$ cat src/rtl/midi_voice_alloc.sv
// MIDI note-on/note-off parser with running status feeding a 4-voice allocator.
// Voices are stolen oldest-first using a 2-bit age rank per voice.
module midi_voice_alloc #(
    parameter bit         OMNI    = 1'b1,
    parameter logic [3:0] CHANNEL = 4'h0
) (
    input  logic        clk,
    input  logic        rst_n,
    input  logic [7:0]  byte_in,
    input  logic        byte_valid,
    output logic [3:0]  voice_active,
    output logic [27:0] voice_note,
    output logic [27:0] voice_vel,
    output logic        steal,
    output logic [7:0]  led_out
);
    typedef enum logic [1:0] {NOSTAT, WAIT_D1, WAIT_D2} state_t;

    state_t          state_q, state_d;
    logic            rs_on_q, rs_on_d;
    logic [6:0]      note_lat_q, note_lat_d;
    logic            ev_vld_q, ev_vld_d;
    logic            ev_on_q, ev_on_d;
    logic [6:0]      ev_note_q, ev_note_d;
    logic [6:0]      ev_vel_q, ev_vel_d;

    logic [3:0]      active_q, active_d;
    logic [3:0][6:0] note_q, note_d;
    logic [3:0][6:0] vel_q, vel_d;
    logic [3:0][1:0] rank_q, rank_d;
    logic            steal_q, steal_d;
    logic [6:0]      led_q, led_d;

    always_comb begin
        state_d    = state_q;
        rs_on_d    = rs_on_q;
        note_lat_d = note_lat_q;
        ev_vld_d   = 1'b0;
        ev_on_d    = ev_on_q;
        ev_note_d  = ev_note_q;
        ev_vel_d   = ev_vel_q;
        if (byte_valid) begin
            if (byte_in[7]) begin
                // 0xF8-0xFF realtime bytes fall through untouched
                if (byte_in[7:3] != 5'b11111) begin
                    if ((byte_in[7:4] == 4'h8 || byte_in[7:4] == 4'h9) &&
                        (OMNI || byte_in[3:0] == CHANNEL)) begin
                        state_d = WAIT_D1;
                        rs_on_d = byte_in[4];
                    end else begin
                        state_d = NOSTAT;
                    end
                end
            end else begin
                case (state_q)
                    WAIT_D1: begin
                        note_lat_d = byte_in[6:0];
                        state_d    = WAIT_D2;
                    end
                    WAIT_D2: begin
                        ev_vld_d  = 1'b1;
                        ev_on_d   = rs_on_q && (byte_in[6:0] != 7'd0);
                        ev_note_d = note_lat_q;
                        ev_vel_d  = byte_in[6:0];
                        state_d   = WAIT_D1;
                    end
                    default: ;
                endcase
            end
        end
    end

    logic       m_hit, f_hit;
    logic [1:0] m_sel, f_sel, o_sel, sel, old_rank;
    logic [1:0] o_rank;

    always_comb begin
        m_hit = 1'b0;
        m_sel = 2'd0;
        f_hit = 1'b0;
        f_sel = 2'd0;
        for (int i = 3; i >= 0; i--) begin
            if (active_q[i] && note_q[i] == ev_note_q) begin
                m_hit = 1'b1;
                m_sel = 2'(i);
            end
            if (!active_q[i]) begin
                f_hit = 1'b1;
                f_sel = 2'(i);
            end
        end
        // Oldest = highest rank, lowest index on a tie
        o_sel  = 2'd0;
        o_rank = rank_q[0];
        for (int i = 1; i < 4; i++) begin
            if (rank_q[i] > o_rank) begin
                o_rank = rank_q[i];
                o_sel  = 2'(i);
            end
        end
    end

    always_comb begin
        active_d = active_q;
        note_d   = note_q;
        vel_d    = vel_q;
        rank_d   = rank_q;
        steal_d  = 1'b0;
        led_d    = led_q;
        sel      = o_sel;
        old_rank = 2'd3;
        if (ev_vld_q) begin
            if (ev_on_q) begin
                if (m_hit) begin
                    sel      = m_sel;
                    old_rank = rank_q[m_sel];
                end else if (f_hit) begin
                    sel = f_sel;
                end else begin
                    steal_d = 1'b1;
                end
                for (int i = 0; i < 4; i++) begin
                    if (2'(i) == sel)
                        rank_d[i] = 2'd0;
                    else if (rank_q[i] < old_rank)
                        rank_d[i] = rank_q[i] + 2'd1;
                end
                active_d[sel] = 1'b1;
                note_d[sel]   = ev_note_q;
                vel_d[sel]    = ev_vel_q;
                led_d         = ev_note_q;
            end else if (m_hit) begin
                active_d[m_sel] = 1'b0;
            end
        end
        if (active_d == 4'b0000)
            led_d = 7'd0;
    end

    always_ff @(posedge clk or negedge rst_n) begin
        if (!rst_n) begin
            state_q    <= NOSTAT;
            rs_on_q    <= 1'b0;
            note_lat_q <= 7'd0;
            ev_vld_q   <= 1'b0;
            ev_on_q    <= 1'b0;
            ev_note_q  <= 7'd0;
            ev_vel_q   <= 7'd0;
            active_q   <= 4'b0000;
            note_q     <= '0;
            vel_q      <= '0;
            rank_q     <= {2'd0, 2'd1, 2'd2, 2'd3};
            steal_q    <= 1'b0;
            led_q      <= 7'd0;
        end else begin
            state_q    <= state_d;
            rs_on_q    <= rs_on_d;
            note_lat_q <= note_lat_d;
            ev_vld_q   <= ev_vld_d;
            ev_on_q    <= ev_on_d;
            ev_note_q  <= ev_note_d;
            ev_vel_q   <= ev_vel_d;
            active_q   <= active_d;
            note_q     <= note_d;
            vel_q      <= vel_d;
            rank_q     <= rank_d;
            steal_q    <= steal_d;
            led_q      <= led_d;
        end
    end

    for (genvar g = 0; g < 4; g++) begin : g_out
        assign voice_note[7*g +: 7] = note_q[g];
        assign voice_vel[7*g +: 7]  = vel_q[g];
    end
    assign voice_active = active_q;
    assign steal        = steal_q;
    assign led_out      = {1'b0, led_q};
endmodule

$ cat config.mk
export PLATFORM = asap7
export DESIGN_NAME = midi_voice_alloc
export DESIGN_NICKNAME = d
export VERILOG_FILES = /design/src/rtl/midi_voice_alloc.sv
export SDC_FILE = /design/constraint.sdc
export NUM_CORES = 1
export LEC_CHECK = 0
export BUFFER_PORTS_ARGS = -buffer_cell BUFx4_ASAP7_75t_R
export CAP_MARGIN = 20
export CORE_MARGIN = 2
export CORE_UTILIZATION = 53
export CORNER = BC
export DETAILED_ROUTE_END_ITERATION = 12
export GPL_TIMING_DRIVEN = 0
export PLACE_DENSITY = 0.78
export SYNTH_ARGS = -nofsm -noshare
export SYNTH_HDL_FRONTEND = slang
export SYNTH_SLANG_ARGS = --single-unit
$ cat constraint.sdc
# times in ps, capacitances in fF
create_clock -name clk -period 260 [get_ports clk]
set_input_delay 13 -clock clk [delete_from_list [all_inputs] [get_ports clk]]
set_output_delay 13 -clock clk [all_outputs]
set_load 3 [all_outputs]
# Word level (Yosys, flattened, before mapping)
# Cells that the tools add are included.
# word_totals
out_inout_bits	69
in_bits	11
reg_bits	102
# op_classes
n_reduce_logical	28
muxes	63
order_cmp	11
n_eq_ne	13
n_addsub	4
bitwise	4
# ops
operator	n
$mux 2	30
$bwmux 28	2
$eq 7x7->1	4
$mux 7	4
$reduce_and 3->1	7
$mux 1	19
$demux 7 s2	1
$mux 4	3
$reduce_bool 2->1	6
$add 2x1->2 const B	4
$eq 4x4->1 const B	2
$lt 2x2->1	4
$logic_and 1x1->1	7
$reduce_bool 7->1	1
$gt 2x2->1	3
$lt 2x3->1 const B	2
$ne 5x5->1 const B	1
$and 4x4->4	1
$bmux 2 s2	1
$demux 1 s2	2
$eq 2x2->1 const A	2
$ge 2x1->1 const B	2
$logic_not 4->1	1
$not 4->4	1
other kinds (12)	13

# Longest topological paths before layout
# Gate-level depths: netlist of run 1.
# logic_depth
word_depth	20
depth_mapped	10

# Worst setup path before layout of run 1
# Ideal clock, no wire load.
# synth_timing
kind	register -> register
start	register ev_note_q[0]
end	register note_q, in the netlist voice_note[10]
path_buffers	3
path_stages_with_launch	11
setup_slack_ps	-0.7
arrival_time_ps	246.0
cell_sequence	DFFASRHQNx1 -> BUFx12f -> XNOR2x1 -> AND4x2 -> NAND2x2 -> OA211x2 -> OAI21x1 -> AND4x1 -> BUFx6f -> BUFx12f -> OA21x2
# synth_between
elab_chain_cells	14
elab_cells_between_ends	25
classes_between	order compare: 2; eq/ne: 4; mux: 14; reduce/logical: 5
# synth_rtl
element	line	source
start, declared	24	logic [6:0] ev_note_q, ev_note_d;
start signal, assigned	161	ev_note_q <= ev_note_d;
$eq 7x7->1	83	if (active_q[i] && note_q[i] == ev_note_q) begin
$logic_and 1x1->1	83	
$mux 2 / $mux 1 (equally long branches) (4 in series)	83	
$mux 2 *	114	if (m_hit) begin
$mux 2 *	113	if (ev_on_q) begin
$mux 2 *	112	if (ev_vld_q) begin
$lt 2x3->1 (not written as such) / $ge 2x1->1 (equally long branches)	129	note_d[sel] = ev_note_q;
$logic_and 1x1->1 (not written as such)	129	
$mux 7 (not written as such)	129	
$demux 7 s2 *	129	
$bwmux 28 *	129	
end signal, assigned	164	note_q <= note_d;
end, declared	28	logic [3:0][6:0] note_q, note_d;
# Every way passes the cells marked *; elsewhere a longest branch is shown, timed or not. The select of a mux whose other input is x is not followed.
# A chain may end at the register's enable or synchronous reset.

# Worst setup path after layout of run 1
# layout_timing
start	register ev_note_q[0]
end	register rank_q[6] (netlist bit)
# layout_between
elab_chain_cells	14
elab_cells_between_ends	29
classes_between	order compare: 1; eq/ne: 5; mux: 17; reduce/logical: 6
# layout_rtl
element	line	source
$eq 7x7->1	83	
$logic_and 1x1->1	83	
$mux 2 (4 in series)	83	
$bmux 2 s2	116	old_rank = rank_q[m_sel];
$mux 2 (not written as such)	116	
$mux 2	114	
$mux 2	113	
$mux 2	112	
$lt 2x2->1	125	else if (rank_q[i] < old_rank)
$reduce_bool 2->1 (no source line)	--	
$reduce_and 3->1 (no source line)	--	
end signal, assigned	152	rank_q <= {2'd0, 2'd1, 2'd2, 2'd3};
end signal, assigned	166	rank_q <= rank_d;
end, declared	30	logic [3:0][1:0] rank_q, rank_d;
# Several ways; a longest one is shown, not always the timed one. The select of a mux whose other input is x is not followed.

==> results.json, run 1 <==
{
  "switching_share": 0.360,
  "worst_skew_pair.late_latency_ps": 50,
  "tightest_slew_ps": 205,
  "synth_comb_area_leader": "compound AO/OA/AOI/OAI gates",
  "cts_sinks": 102,
  "core-area_sq_um": 152,
  "seq_area_frac_synth": 0.465,
  "finalMaxSlewViolations": 0,
  "detail_route.vias_per_cell": 6.77,
  "dpl_cell_area_sq_um": 98.2,
  "dieHeight_um": 16.5,
  "clock_tree.root_cell": "BUFx4",
  "grt_pass1_wl_um": 3000,
  "ys_async_sr_fraction": 1.00,
  "syn2layout_area_growth_pct": 30.1,
  "std_cell_rows": 45,
  "yosysTopAreaCell": "DFFASRHQNx1",
  "critical_path.top_delay_family": "compound AO/OA/AOI/OAI gates",
  "cellLeakagePower_uw": 0.0667,
  "synth_flop_cell": "DFFASRHQNx1",
  "wl_per_cell_um": 2.14,
  "die_area_sq_um": 273,
  "rsz_0062_raised_after_global_routing": "true",
  "cellPowerDensity_mw_per_mm2": 20700,
  "vdd_ir_drop_max_v": 0.00713,
  "power.clock.fraction": 0.169,
  "syn_area_per_cell_sq_um": 0.145,
  "finish.utilization": 0.714,
  "synth_top_cell_area_share": 0.465,
  "worstHoldPathType": "primary input to flop",
  "crit_path_buffers_inverters": 1,
  "worst_ep_arrival_time_ps": 304,
  "synth_simple_gate_area_frac": 0.170,
  "floorplan_die_width_um": 16.5,
  "port_buffers": 78,
  "power_report.internal_total_uw": 1430,
  "routabilityCongestion": 0.560,
  "stdcell_count": 935,
  "drv_cap": 0,
  "relSlewSlack": 0.358,
  "critical_path.slowest_cell": "DFFASRHQNx1",
  "yosys-top-cells-count": "DFFASRHQNx1, OA21x2, INVx1",
  "finalCriticalPeriod_ps": 269,
  "grt_pass1_vias": 5692,
  "totalWireLength_um": 2000,
  "timing.final.crit_share": 1.03,
  "critical-path-max-stage-delay_ps": 49,
  "worst-endpoint-required_ps": 295,
  "cts_tree": "done",
  "yosysMostFrequentCell": "DFFASRHQNx1",
  "synthXorXnorAreaFrac": 0.0697,
  "clkSlewWorstSetupHoldPaths_ps": 21,
  "violations": "setup timing",
  "cts.path.max_buffers": 2,
  "final.hold.worst_slack_ps": 3.70,
  "hpwl_um": 1350,
  "timing.fmax_mhz": 3720,
  "design_area_sq_um": 108,
  "yosys_warnings": 1,
  "rrSetupSlack_ps": -9,
  "synthTopCellsByArea": "DFFASRHQNx1, OA21x2, NAND2x1",
  "first_pass_iters": 4,
  "detailedRoute.firstIterationViolations": 169,
  "syn_inst": 572,
  "report.final.setup_viol": 60,
  "outcome": "finished with violations",
  "critical_path.reg2reg.endpoint": "rank_q[6]$_DFFE_PN0P_",
  "worst_setup_path_class": "flop to flop",
  "cts_made_buffers": 9,
  "num-nets-final": 852,
  "grt_max_degree": 103,
  "final-hold-violation-count": 0,
  "timing.final.ws_setup_ps": -8.86,
  "crit_top_cell": "AO21x1",
  "grt_use_total": 0.0872,
  "setup.worst_path.start_class": "flop",
  "maximum_clock_skew_at_final_layout_ps": 3.96,
  "critical_path.endpoint_type": "flop",
  "top_level_ports": 80,
  "area_fraction_in_compound_gates_after_synthesis": 0.202,
  "fin_total_pwr_uw": 2240,
  "detail_route.drc_violations": 0,
  "ant_nets": 0,
  "crit_end": "rank_q[6]$_DFFE_PN0P_",
  "htreeDepth": 3,
  "via_count": 6331,
  "crit_path_cell_count": 9,
  "r2r.worst_path.cells": 9,
  "timing.critical_path.cells": "BUFx12 > XNOR2x2 > AND4x1 > AO22x2 > OA33x2 > OA211x2 > AO21x1 > AO21x1 > AOI22x1",
  "netlist_area_sq_um": 83.2,
  "drive_gt1_frac": 0.443,
  "synth.distinct_cells": 39,
  "floorplan.initialDensity": 0.549,
  "ys_seq_elements": 102,
  "critPathMaxFanout": 7,
  "crit_start": "ev_note_q[0]$_DFFE_PN0P_",
  "antenna_cells": 0,
  "global_route_total_overflow": 0,
  "timing.rr.start": "ev_note_q[0]$_DFFE_PN0P_",
  "power.share.sequential": 0.318,
  "synth-adder-area-share": 0.00158,
  "netSwitchingPower_uw": 807,
  "combinationalPowerShare": 0.513,
  "dpl.cell_count": 841
}
-- registers in the layout, indices dropped and copies added (netlist names) --
register	count
voice_note	28
voice_vel	28
rank_q	8
ev_note_q	7
ev_vel_q	7
led_q	7
note_lat_q	7
voice_active	4
state_q	2
ev_on_q	1
ev_vld_q	1
rs_on_q	1
steal	1
-- worst min path at each step --
stage | start | end | slack, ps | cells past startpoint
after floorplan | rst_n | rank_q[0]$_DFFE_PN1P_ | -13 | 0
after global placement | byte_in[1] | ev_vel_q[1]$_DFFE_PN0P_ | 35 | 2
after CTS | byte_valid | state_q[1]$_DFFE_PN0P_ | 2 | 4
after detailed placement | byte_in[1] | ev_vel_q[1]$_DFFE_PN0P_ | 35 | 2
after global routing | byte_valid | state_q[1]$_DFFE_PN0P_ | 0.8 | 4
final | byte_valid | state_q[1]$_DFFE_PN0P_ | 4 | 4
-- metrics by stage --
step | worst slack (ps) | setup TNS [ps]
after CTS | -4.38 | -25.0
after global placement | -14.4 | -564
after global routing | -13.0 | -516
after detailed placement | -16.4 | -644
after floorplan | 0.196 | 0
final | -8.86 | -244
-- cells in the final DEF, fill, tap and decap left out, types with 26 or more instances in the layout --
cell type,Yosys,routed
OA21x2,89,89
INVx1,85,85
DFFASRHQNx1,102,102
BUFx6f,10,26
BUFx4,0,87
BUFx2,17,34
TIEHIx1,1,102
NAND2x1,79,73
BUFx3,6,51
AO21x1,26,26
-- kinds of logic (layout without fill, tap and decap cells) --
group,Yosys count,count (layout)
compound gates,156,156
xor+xnor,35,35
fa+ha+maj,1,1
buf+inv,122,294
flops,102,102
other cells,2,103
simple gates,154,154
-- area by class of cell --
type,instances,area [sq um]
tap,90,2.62
buffer,35,3.95
tie,103,4.51
inverter,86,3.78
timing repair buffer,158,15.5
multi-input combinational,346,37.3
fill,743,43.3
clock inverter,1,0.102
sequential,102,38.7
clock buffer,14,1.87
-- what timing repair did --
item | 4_1_cts | 5_1_grt
hold endpoints to repair | 17 | 2
resized for setup | 11 | 20
setup endpoints to repair | 71 | 70
hold buffers | 17 | 1
cloned | 0 | 3
pin swaps | 20 | 10
setup buffers | 47 | 12
-- power by group through the flow --
stage | combinational (uW) | sequential, uW | clock [uW]
6_report | 1150 | 713 | 378
5_1_grt | 1190 | 718 | 397
4_1_cts | 1110 | 708 | 379
3_5_place_dp | 958 | 728 | 0
3_3_place_gp | 950 | 726 | 0
2_1_floorplan | 762 | 712 | 0
-- per-layer routing --
| layer | vias up | wire [um] | track usage |
|---|---|---|---|
| M1 | 2256 | - | - |
| M2 | 3489 | 632 | 0.189 |
| M3 | 524 | 1020 | 0.182 |
| M4 | 62 | 287 | 0.0317 |
| M5 | 0 | 62 | 0.0214 |
| M6 | 0 | 0 | 0 |
| M7 | - | 0 | 0 |
-- worst min-delay path, cell delays in order --
cell    delay [ps]
BUFx2           10
BUFx4           18
AND3x1          12
AO21x1          13
Note: power is estimated with default switching activity, not from simulation.
==> run 2, diff against run 1 <==
--- a/config.mk
+++ b/config.mk
@@ -5,14 +5,15 @@
 export SDC_FILE = /design/constraint.sdc
 export NUM_CORES = 1
 export LEC_CHECK = 0
+export ABC_AREA = 1
 export BUFFER_PORTS_ARGS = -buffer_cell BUFx4_ASAP7_75t_R
 export CAP_MARGIN = 20
 export CORE_MARGIN = 2
-export CORE_UTILIZATION = 53
+export CORE_UTILIZATION = 52
 export CORNER = BC
 export DETAILED_ROUTE_END_ITERATION = 12
 export GPL_TIMING_DRIVEN = 0
-export PLACE_DENSITY = 0.78
+export PLACE_DENSITY = 0.77
 export SYNTH_ARGS = -nofsm -noshare
 export SYNTH_HDL_FRONTEND = slang
 export SYNTH_SLANG_ARGS = --single-unit
==> run 2 against run 1 <==
The run ends with slew limit, setup timing unresolved. Final cell count grew 11%. Clock skew grew 0.34 ps. Non-clock buffer count grew 5. Synthesized cell count grew 16%. Clock power shrank 2%. Die area grew 6.6%. Largest power group unchanged.
==> results.json, run 2 <==
{
  "syn_area_per_cell_sq_um": 0.134,
  "synth.distinct_cells": 37,
  "wl_per_cell_um": 2.08,
  "ys_seq_elements": 102,
  "maximum_clock_skew_at_final_layout_ps": 4.29,
  "preCtsSetupSlack_ps": -59.9,
  "cts_sinks": 102,
  "grt_pass1_vias": 6333,
  "worst_ep_arrival_time_ps": 337,
  "timing.hold.worst_path_depth": 4,
  "timing.final.crit_share": 1.16,
  "critical_path.endpoint_type": "flop",
  "std_cell_rows": 47,
  "clock_tree.root_cell": "BUFx4",
  "netlist_area_sq_um": 88.8,
  "final-hold-violation-count": 0,
  "setup.worst_path.start_class": "flop",
  "cellPowerDensity_mw_per_mm2": 20800,
  "detail_route.vias_per_cell": 6.48,
  "synthTopCellsByArea": "DFFASRHQNx1, NOR2x1, AO21x1",
  "vdd_ir_drop_max_v": 0.00543,
  "area_fraction_in_compound_gates_after_synthesis": 0.191,
  "via_count": 6743,
  "synth_top_cell_area_share": 0.435,
  "clkSlewWorstSetupHoldPaths_ps": 23,
  "cellLeakagePower_uw": 0.0743,
  "htreeDepth": 3,
  "core-area_sq_um": 165,
  "m4RoutedLength_um": 246,
  "ys_async_sr_fraction": 1.00,
  "detailedRoute.firstIterationViolations": 117,
  "yosysTopAreaCell": "DFFASRHQNx1",
  "seq_area_frac_synth": 0.435,
  "port_buffers": 78,
  "worst_setup_path_class": "flop to flop",
  "floorplan_die_width_um": 17.1,
  "grt_pass1_wl_um": 3340,
  "drv_cap": 0,
  "dpl.cell_count": 936,
  "worst_skew_pair.late_latency_ps": 51,
  "grt_max_degree": 103,
  "synth_comb_area_leader": "simple AND/OR/NAND/NOR gates",
  "stdcell_count": 1041,
  "timing.final.ws_setup_ps": -40.3,
  "global_route_total_overflow": 0,
  "synth-adder-area-share": 0,
  "finish.utilization": 0.720,
  "relSlewSlack": -0.0349,
  "hpwl_um": 1490,
  "routabilityCongestion": 0.571,
  "timing.fmax_mhz": 3330,
  "rsz_0062_raised_after_global_routing": "true",
  "die_area_sq_um": 291,
  "syn2layout_area_growth_pct": 34.0,
  "finalCriticalPeriod_ps": 300,
  "finalMaxSlewViolations": 45,
  "cts.path.max_buffers": 2,
  "violations": "slew limit, setup timing",
  "num-nets-final": 953,
  "cts_tree": "done",
  "mostFrequentLayoutCells": "INVx1, DFFASRHQNx1, TIEHIx1, AO21x1, NOR2x1",
  "worst-endpoint-required_ps": 296,
  "worstHoldPathType": "primary input to flop",
  "tightest_slew_ps": 331,
  "routed-wl-m3_um": 1150,
  "timing.critical_path.cells": "BUFx6f > BUFx3 > NAND2x1 > NAND3x1 > NOR2x1 > NAND2x1 > OAI21x1 > NAND2x2 > BUFx6f > NAND2x2 > NAND2x1 > NOR2x1 > BUFx6f > BUFx12f > NOR2x1 > AO21x1",
  "detail_route.drc_violations": 0,
  "antenna_cells": 0,
  "grt_use_total": 0.0908,
  "yosys_warnings": 1,
  "syn_inst": 663,
  "top_level_ports": 80,
  "final.hold.worst_slack_ps": 2.43,
  "floorplan.initialDensity": 0.538,
  "dieHeight_um": 17.1,
  "ant_nets": 0,
  "wirelength_m2_um": 703,
  "drive_gt1_frac": 0.326,
  "critical_path.slowest_cell": "DFFASRHQNx1",
  "first_pass_iters": 4,
  "report.final.setup_viol": 74,
  "r2r.worst_path.cells": 16,
  "num-fill-cells": 798,
  "outcome": "finished with violations",
  "yosysMostFrequentCell": "NOR2x1",
  "yosys-top-cells-count": "NOR2x1, INVx1, DFFASRHQNx1",
  "critPathMaxFanout": 5,
  "cts_made_buffers": 9,
  "synth_flop_cell": "DFFASRHQNx1",
  "synthXorXnorAreaFrac": 0.0391,
  "critical-path-max-stage-delay_ps": 48,
  "synth_simple_gate_area_frac": 0.234,
  "totalNegativeSetupSlack_ps": -2553,
  "totalWireLength_um": 2160
}
[run 2: cell count changes after synthesis, sizes merged, moves of 8 or more]
| cell | delta |
|---|---|
| NOR2 | +110 |
| OA21 | -83 |
| AO21 | +69 |
| INV | +33 |
| OAI21 | +23 |
| AOI21 | +18 |
| NAND2 | -18 |
| XNOR2 | -16 |
| AND4 | -11 |
| OA211 | -8 |
| OR4 | -8 |
[run 2: final cells by class]
cell class	count	area, sq um	area share
tie	103	4.51	0.0379
inverter	119	5.60	0.0471
timing repair buffer	167	17.7	0.149
buffer	31	4.43	0.0373
tap	94	2.74	0.0230
sequential	102	38.7	0.325
clock inverter	4	0.846	0.00711
clock buffer	12	1.46	0.0123
multi-input combinational	409	43.0	0.361
[run 2: path summary, 6_finish.rpt]
kind	startpoint	endpoint	slack, ps
worst max-delay path	ev_note_q[2]$_DFFE_PN0P_	voice_vel[21]$_DFFE_PN0P_	-40
worst min-delay path	byte_in[6]	ev_vel_q[6]$_DFFE_PN0P_	2
worst max register to register	ev_note_q[2]$_DFFE_PN0P_	voice_vel[21]$_DFFE_PN0P_	-40
worst min register to register	voice_vel[20]$_DFFE_PN0P_	voice_vel[20]$_DFFE_PN0P_	47
max in group asynchronous	rst_n	rank_q[4]$_DFFE_PN1P_	92
min in group asynchronous	rst_n	rank_q[2]$_DFFE_PN0P_	3
[run 2: kinds of logic after synthesis]
group,after synthesis
xor+xnor,21
simple gates,221
compound gates,167
buf+inv,150
other cells,2
flops,102
[run 2: timing repair]
item / in CTS / in global routing
cloned: 6 / 1
pin swaps: 54 / 11
endpoints found under the setup margin: 75 / 75
hold endpoints to repair: 17 / 5
hold buffers: 19 / 4
setup buffers: 56 / 3
resized for setup: 63 / 15
[run 2: per-stage QoR]
step	instance area [sq um]	power (uW)
2_1_floorplan	94.3	1690
3_3_place_gp	105	1890
3_5_place_dp	105	1910
4_1_cts	117	2440
5_1_grt	119	2550
6_report	119	2470
[run 2: critical path: cells and delay by family (launching register included)]
kind,cells,cell delay (ps)
AOI/OAI and AO/OA,2,28
buffers and inverters,5,84
DFF,1,48
and+or+nand+nor,9,120
[run 2: where the power goes]
part | internal [uW] | switching [uW] | leakage [uW]
Combinational | 635 | 729 | 0.0622
Clock | 154 | 217 | 0.00153
Sequential | 608 | 130 | 0.0106
[run 2: per-layer routing]
| metal | vias to the layer above | share of wire | global-route usage |
|---|---|---|---|
| M1 | 2489 | - | - |
| M2 | 3705 | 0.33 | 0.193 |
| M3 | 484 | 0.53 | 0.200 |
| M4 | 65 | 0.11 | 0.0236 |
| M5 | 0 | 0.027 | 0.0211 |
| M6 | 0 | 0 | 0 |
| M7 | - | 0 | 0 |
==> run 3, diff against run 2 <==
--- a/config.mk
+++ b/config.mk
@@ -13,7 +13,8 @@
 export CORNER = BC
 export DETAILED_ROUTE_END_ITERATION = 12
 export GPL_TIMING_DRIVEN = 0
-export PLACE_DENSITY = 0.77
+export PLACE_DENSITY_LB_ADDON = 0.15
+export SKIP_LAST_GASP = 1
 export SYNTH_ARGS = -nofsm -noshare
 export SYNTH_HDL_FRONTEND = slang
 export SYNTH_SLANG_ARGS = --single-unit
==> run 3 against run 2 <==
The run ends with setup timing unresolved. Non-clock buffer count up 9. Sequential power about the same. Largest power group unchanged. Highest routed layer unchanged. Sequential cell count stayed put. Combinational power about the same. Final cell count is 0.86% higher. Sequential share of layout area is 0.36 points lower. Via count shrank 2.0%.
==> results.json, run 3 (synthesis results as in run 2) <==
{
  "outcome": "finished with violations",
  "dieHeight_um": 17.1,
  "grt_pass1_vias": 6321,
  "m4RoutedLength_um": 209,
  "grt_use_total": 0.0872,
  "rsz_0062_raised_after_global_routing": "true",
  "critPathMaxFanout": 8,
  "wl_per_cell_um": 1.99,
  "cts_made_buffers": 9,
  "num-nets-final": 962,
  "crit_path_cell_count": 16,
  "first_pass_iters": 4,
  "floorplan_die_width_um": 17.1,
  "crit_end": "voice_vel[4]$_DFFE_PN0P_",
  "final-hold-violation-count": 0,
  "finalMaxSlewViolations": 0,
  "critical-path-max-stage-delay_ps": 46,
  "dpl_cell_area_sq_um": 105,
  "maximum_clock_skew_at_final_layout_ps": 4.57,
  "crit_path_buffers_inverters": 5,
  "clock_tree.root_cell": "BUFx4",
  "std_cell_rows": 47,
  "relSlewSlack": 0.336,
  "fin_total_pwr_uw": 2510,
  "die_area_sq_um": 291,
  "m3_layer_usage_reported_by_global_route": 0.191,
  "critical_path.top_delay_family": "simple AND/OR/NAND/NOR gates",
  "worstHoldPathType": "primary input to flop",
  "rrSetupSlack_ps": -40,
  "detailedRoute.firstIterationViolations": 174,
  "wirelength_m2_um": 718,
  "worst_setup_path_class": "flop to flop",
  "worst_ep_arrival_time_ps": 339,
  "antenna_cells": 0,
  "worst_skew_pair.late_latency_ps": 52,
  "totalWireLength_um": 2090,
  "grtUsagem4": 0.0214,
  "htreeDepth": 3,
  "cellLeakagePower_uw": 0.0754,
  "r2r.worst_path.cells": 16,
  "critical_path.slowest_cell": "DFFASRHQNx1",
  "finish.utilization": 0.728,
  "core-area_sq_um": 165,
  "port_buffers": 78,
  "floorplan.initialDensity": 0.538,
  "drive_gt1_frac": 0.342,
  "global_route_total_overflow": 0,
  "gr-max-usage-layer": "M3",
  "tightest_slew_ps": 213,
  "grt_pass1_wl_um": 3240,
  "via_count": 6611,
  "report.final.setup_viol": 73,
  "detail_route.vias_per_cell": 6.30,
  "timing.final.crit_share": 1.16,
  "timing.rr.start": "ev_note_q[2]$_DFFE_PN0P_",
  "cts_tree": "done",
  "crit_start": "ev_note_q[2]$_DFFE_PN0P_",
  "cts.path.max_buffers": 2,
  "detail_route.drc_violations": 0,
  "cts_sinks": 102,
  "top_level_ports": 80,
  "timing.fmax_mhz": 3330,
  "vdd_ir_drop_max_v": 0.00640,
  "mostFrequentLayoutCells": "DFFASRHQNx1, TIEHIx1, INVx1, AO21x1",
  "cellPowerDensity_mw_per_mm2": 20900,
  "timing.final.ws_setup_ps": -40.4,
  "drv_cap": 0,
  "grt_max_degree": 103,
  "timing.critical_path.cells": "BUFx6f > XOR2x2 > NOR2x1 > NAND2x1 > NOR2x2 > INVx3 > NAND2x2 > NAND2x2 > OAI21x1 > BUFx6f > NOR3x2 > NAND2x2 > BUFx12f > BUFx12f > NOR2x2 > AO21x1",
  "finalCriticalPeriod_ps": 300,
  "syn2layout_area_growth_pct": 35.5,
  "critical_path.endpoint_type": "flop",
  "violations": "setup timing",
  "routabilityCongestion": 0.557,
  "critical_path.reg2reg.endpoint": "voice_vel[4]$_DFFE_PN0P_",
  "ant_nets": 0,
  "groute.layer.m2.usage": 0.189,
  "crit_top_cell": "NAND2x2",
  "routed-wl-m3_um": 1110,
  "worst-endpoint-required_ps": 299,
  "clkSlewWorstSetupHoldPaths_ps": 25,
  "design_area_sq_um": 120,
  "hpwl_um": 1470,
  "preCtsSetupSlack_ps": -60.6,
  "setup.worst_path.start_class": "flop"
}
-- run 3: changes by cell type in the layout (fill, tap and decap cells not counted), sizes merged --
cell     delta
BUF         +9
INV         -1
CKINVDC     +1
-- run 3: layout make-up --
cell class / count / area, sq um
Fill cell: 827 / 44.9
Multi-Input combinational cell: 409 / 43.4
Sequential cell: 102 / 38.7
Timing Repair Buffer: 177 / 18.3
Inverter: 119 / 5.63
Tie cell: 103 / 4.51
Buffer: 30 / 4.39
Tap cell: 94 / 2.74
Clock buffer: 12 / 1.50
Clock inverter: 4 / 1.09
-- run 3: stage by stage --
| step | TNS (ps) | instances | hold slack, ps |
|---|---|---|---|
| after floorplan | -1642 | 764 | -12.8 |
| after global placement | -3394 | 936 | 35.1 |
| after detailed placement | -3658 | 936 | 35.0 |
| after CTS | -2001 | 1037 | 0.408 |
| after global routing | -3046 | 1050 | 0.185 |
| final | -2431 | 1050 | 2.71 |
-- run 3: layer usage --
metal | up-vias | part of all wire
M4 | 57 | 0.10
M5 | 0 | 0.028
M6 | 0 | 0
M1 | 2505 | -
M2 | 3645 | 0.34
M3 | 404 | 0.53
M7 | - | 0
-- run 3: worst min path at each step --
stage,start,end,slack (ps),cells past startpoint
6_report,byte_in[5],ev_vel_q[5]$_DFFE_PN0P_,3,4
5_1_grt,byte_in[5],ev_vel_q[5]$_DFFE_PN0P_,0.2,4
4_1_cts,byte_in[5],ev_vel_q[5]$_DFFE_PN0P_,0.4,4
3_5_place_dp,byte_in[3],note_lat_q[3]$_DFFE_PN0P_,35,2
3_3_place_gp,byte_in[0],note_lat_q[0]$_DFFE_PN0P_,35,2
2_1_floorplan,rst_n,rank_q[0]$_DFFE_PN1P_,-13,0
-- run 3: power by group --
group	total, uW	switching, uW	internal [uW]
combinational	1380	730	654
clock	390	228	162
sequential	740	132	608
total	2510	1090	1420
-- run 3: what timing repair did --
action | 4_1_cts | 5_1_grt
endpoints found under the setup margin | 75 | 75
setup buffers | 64 | 12
hold buffers | 18 | 1
hold endpoints to repair | 17 | 1
resized for setup | 51 | 26
pin swaps | 38 | 43
cloned | 4 | 0
-- run 3: worst min-delay path: cells and delay by family --
kind,cells,cell delay (ps)
compound gates,1,13
simple gates,1,13
buf+inv,2,29
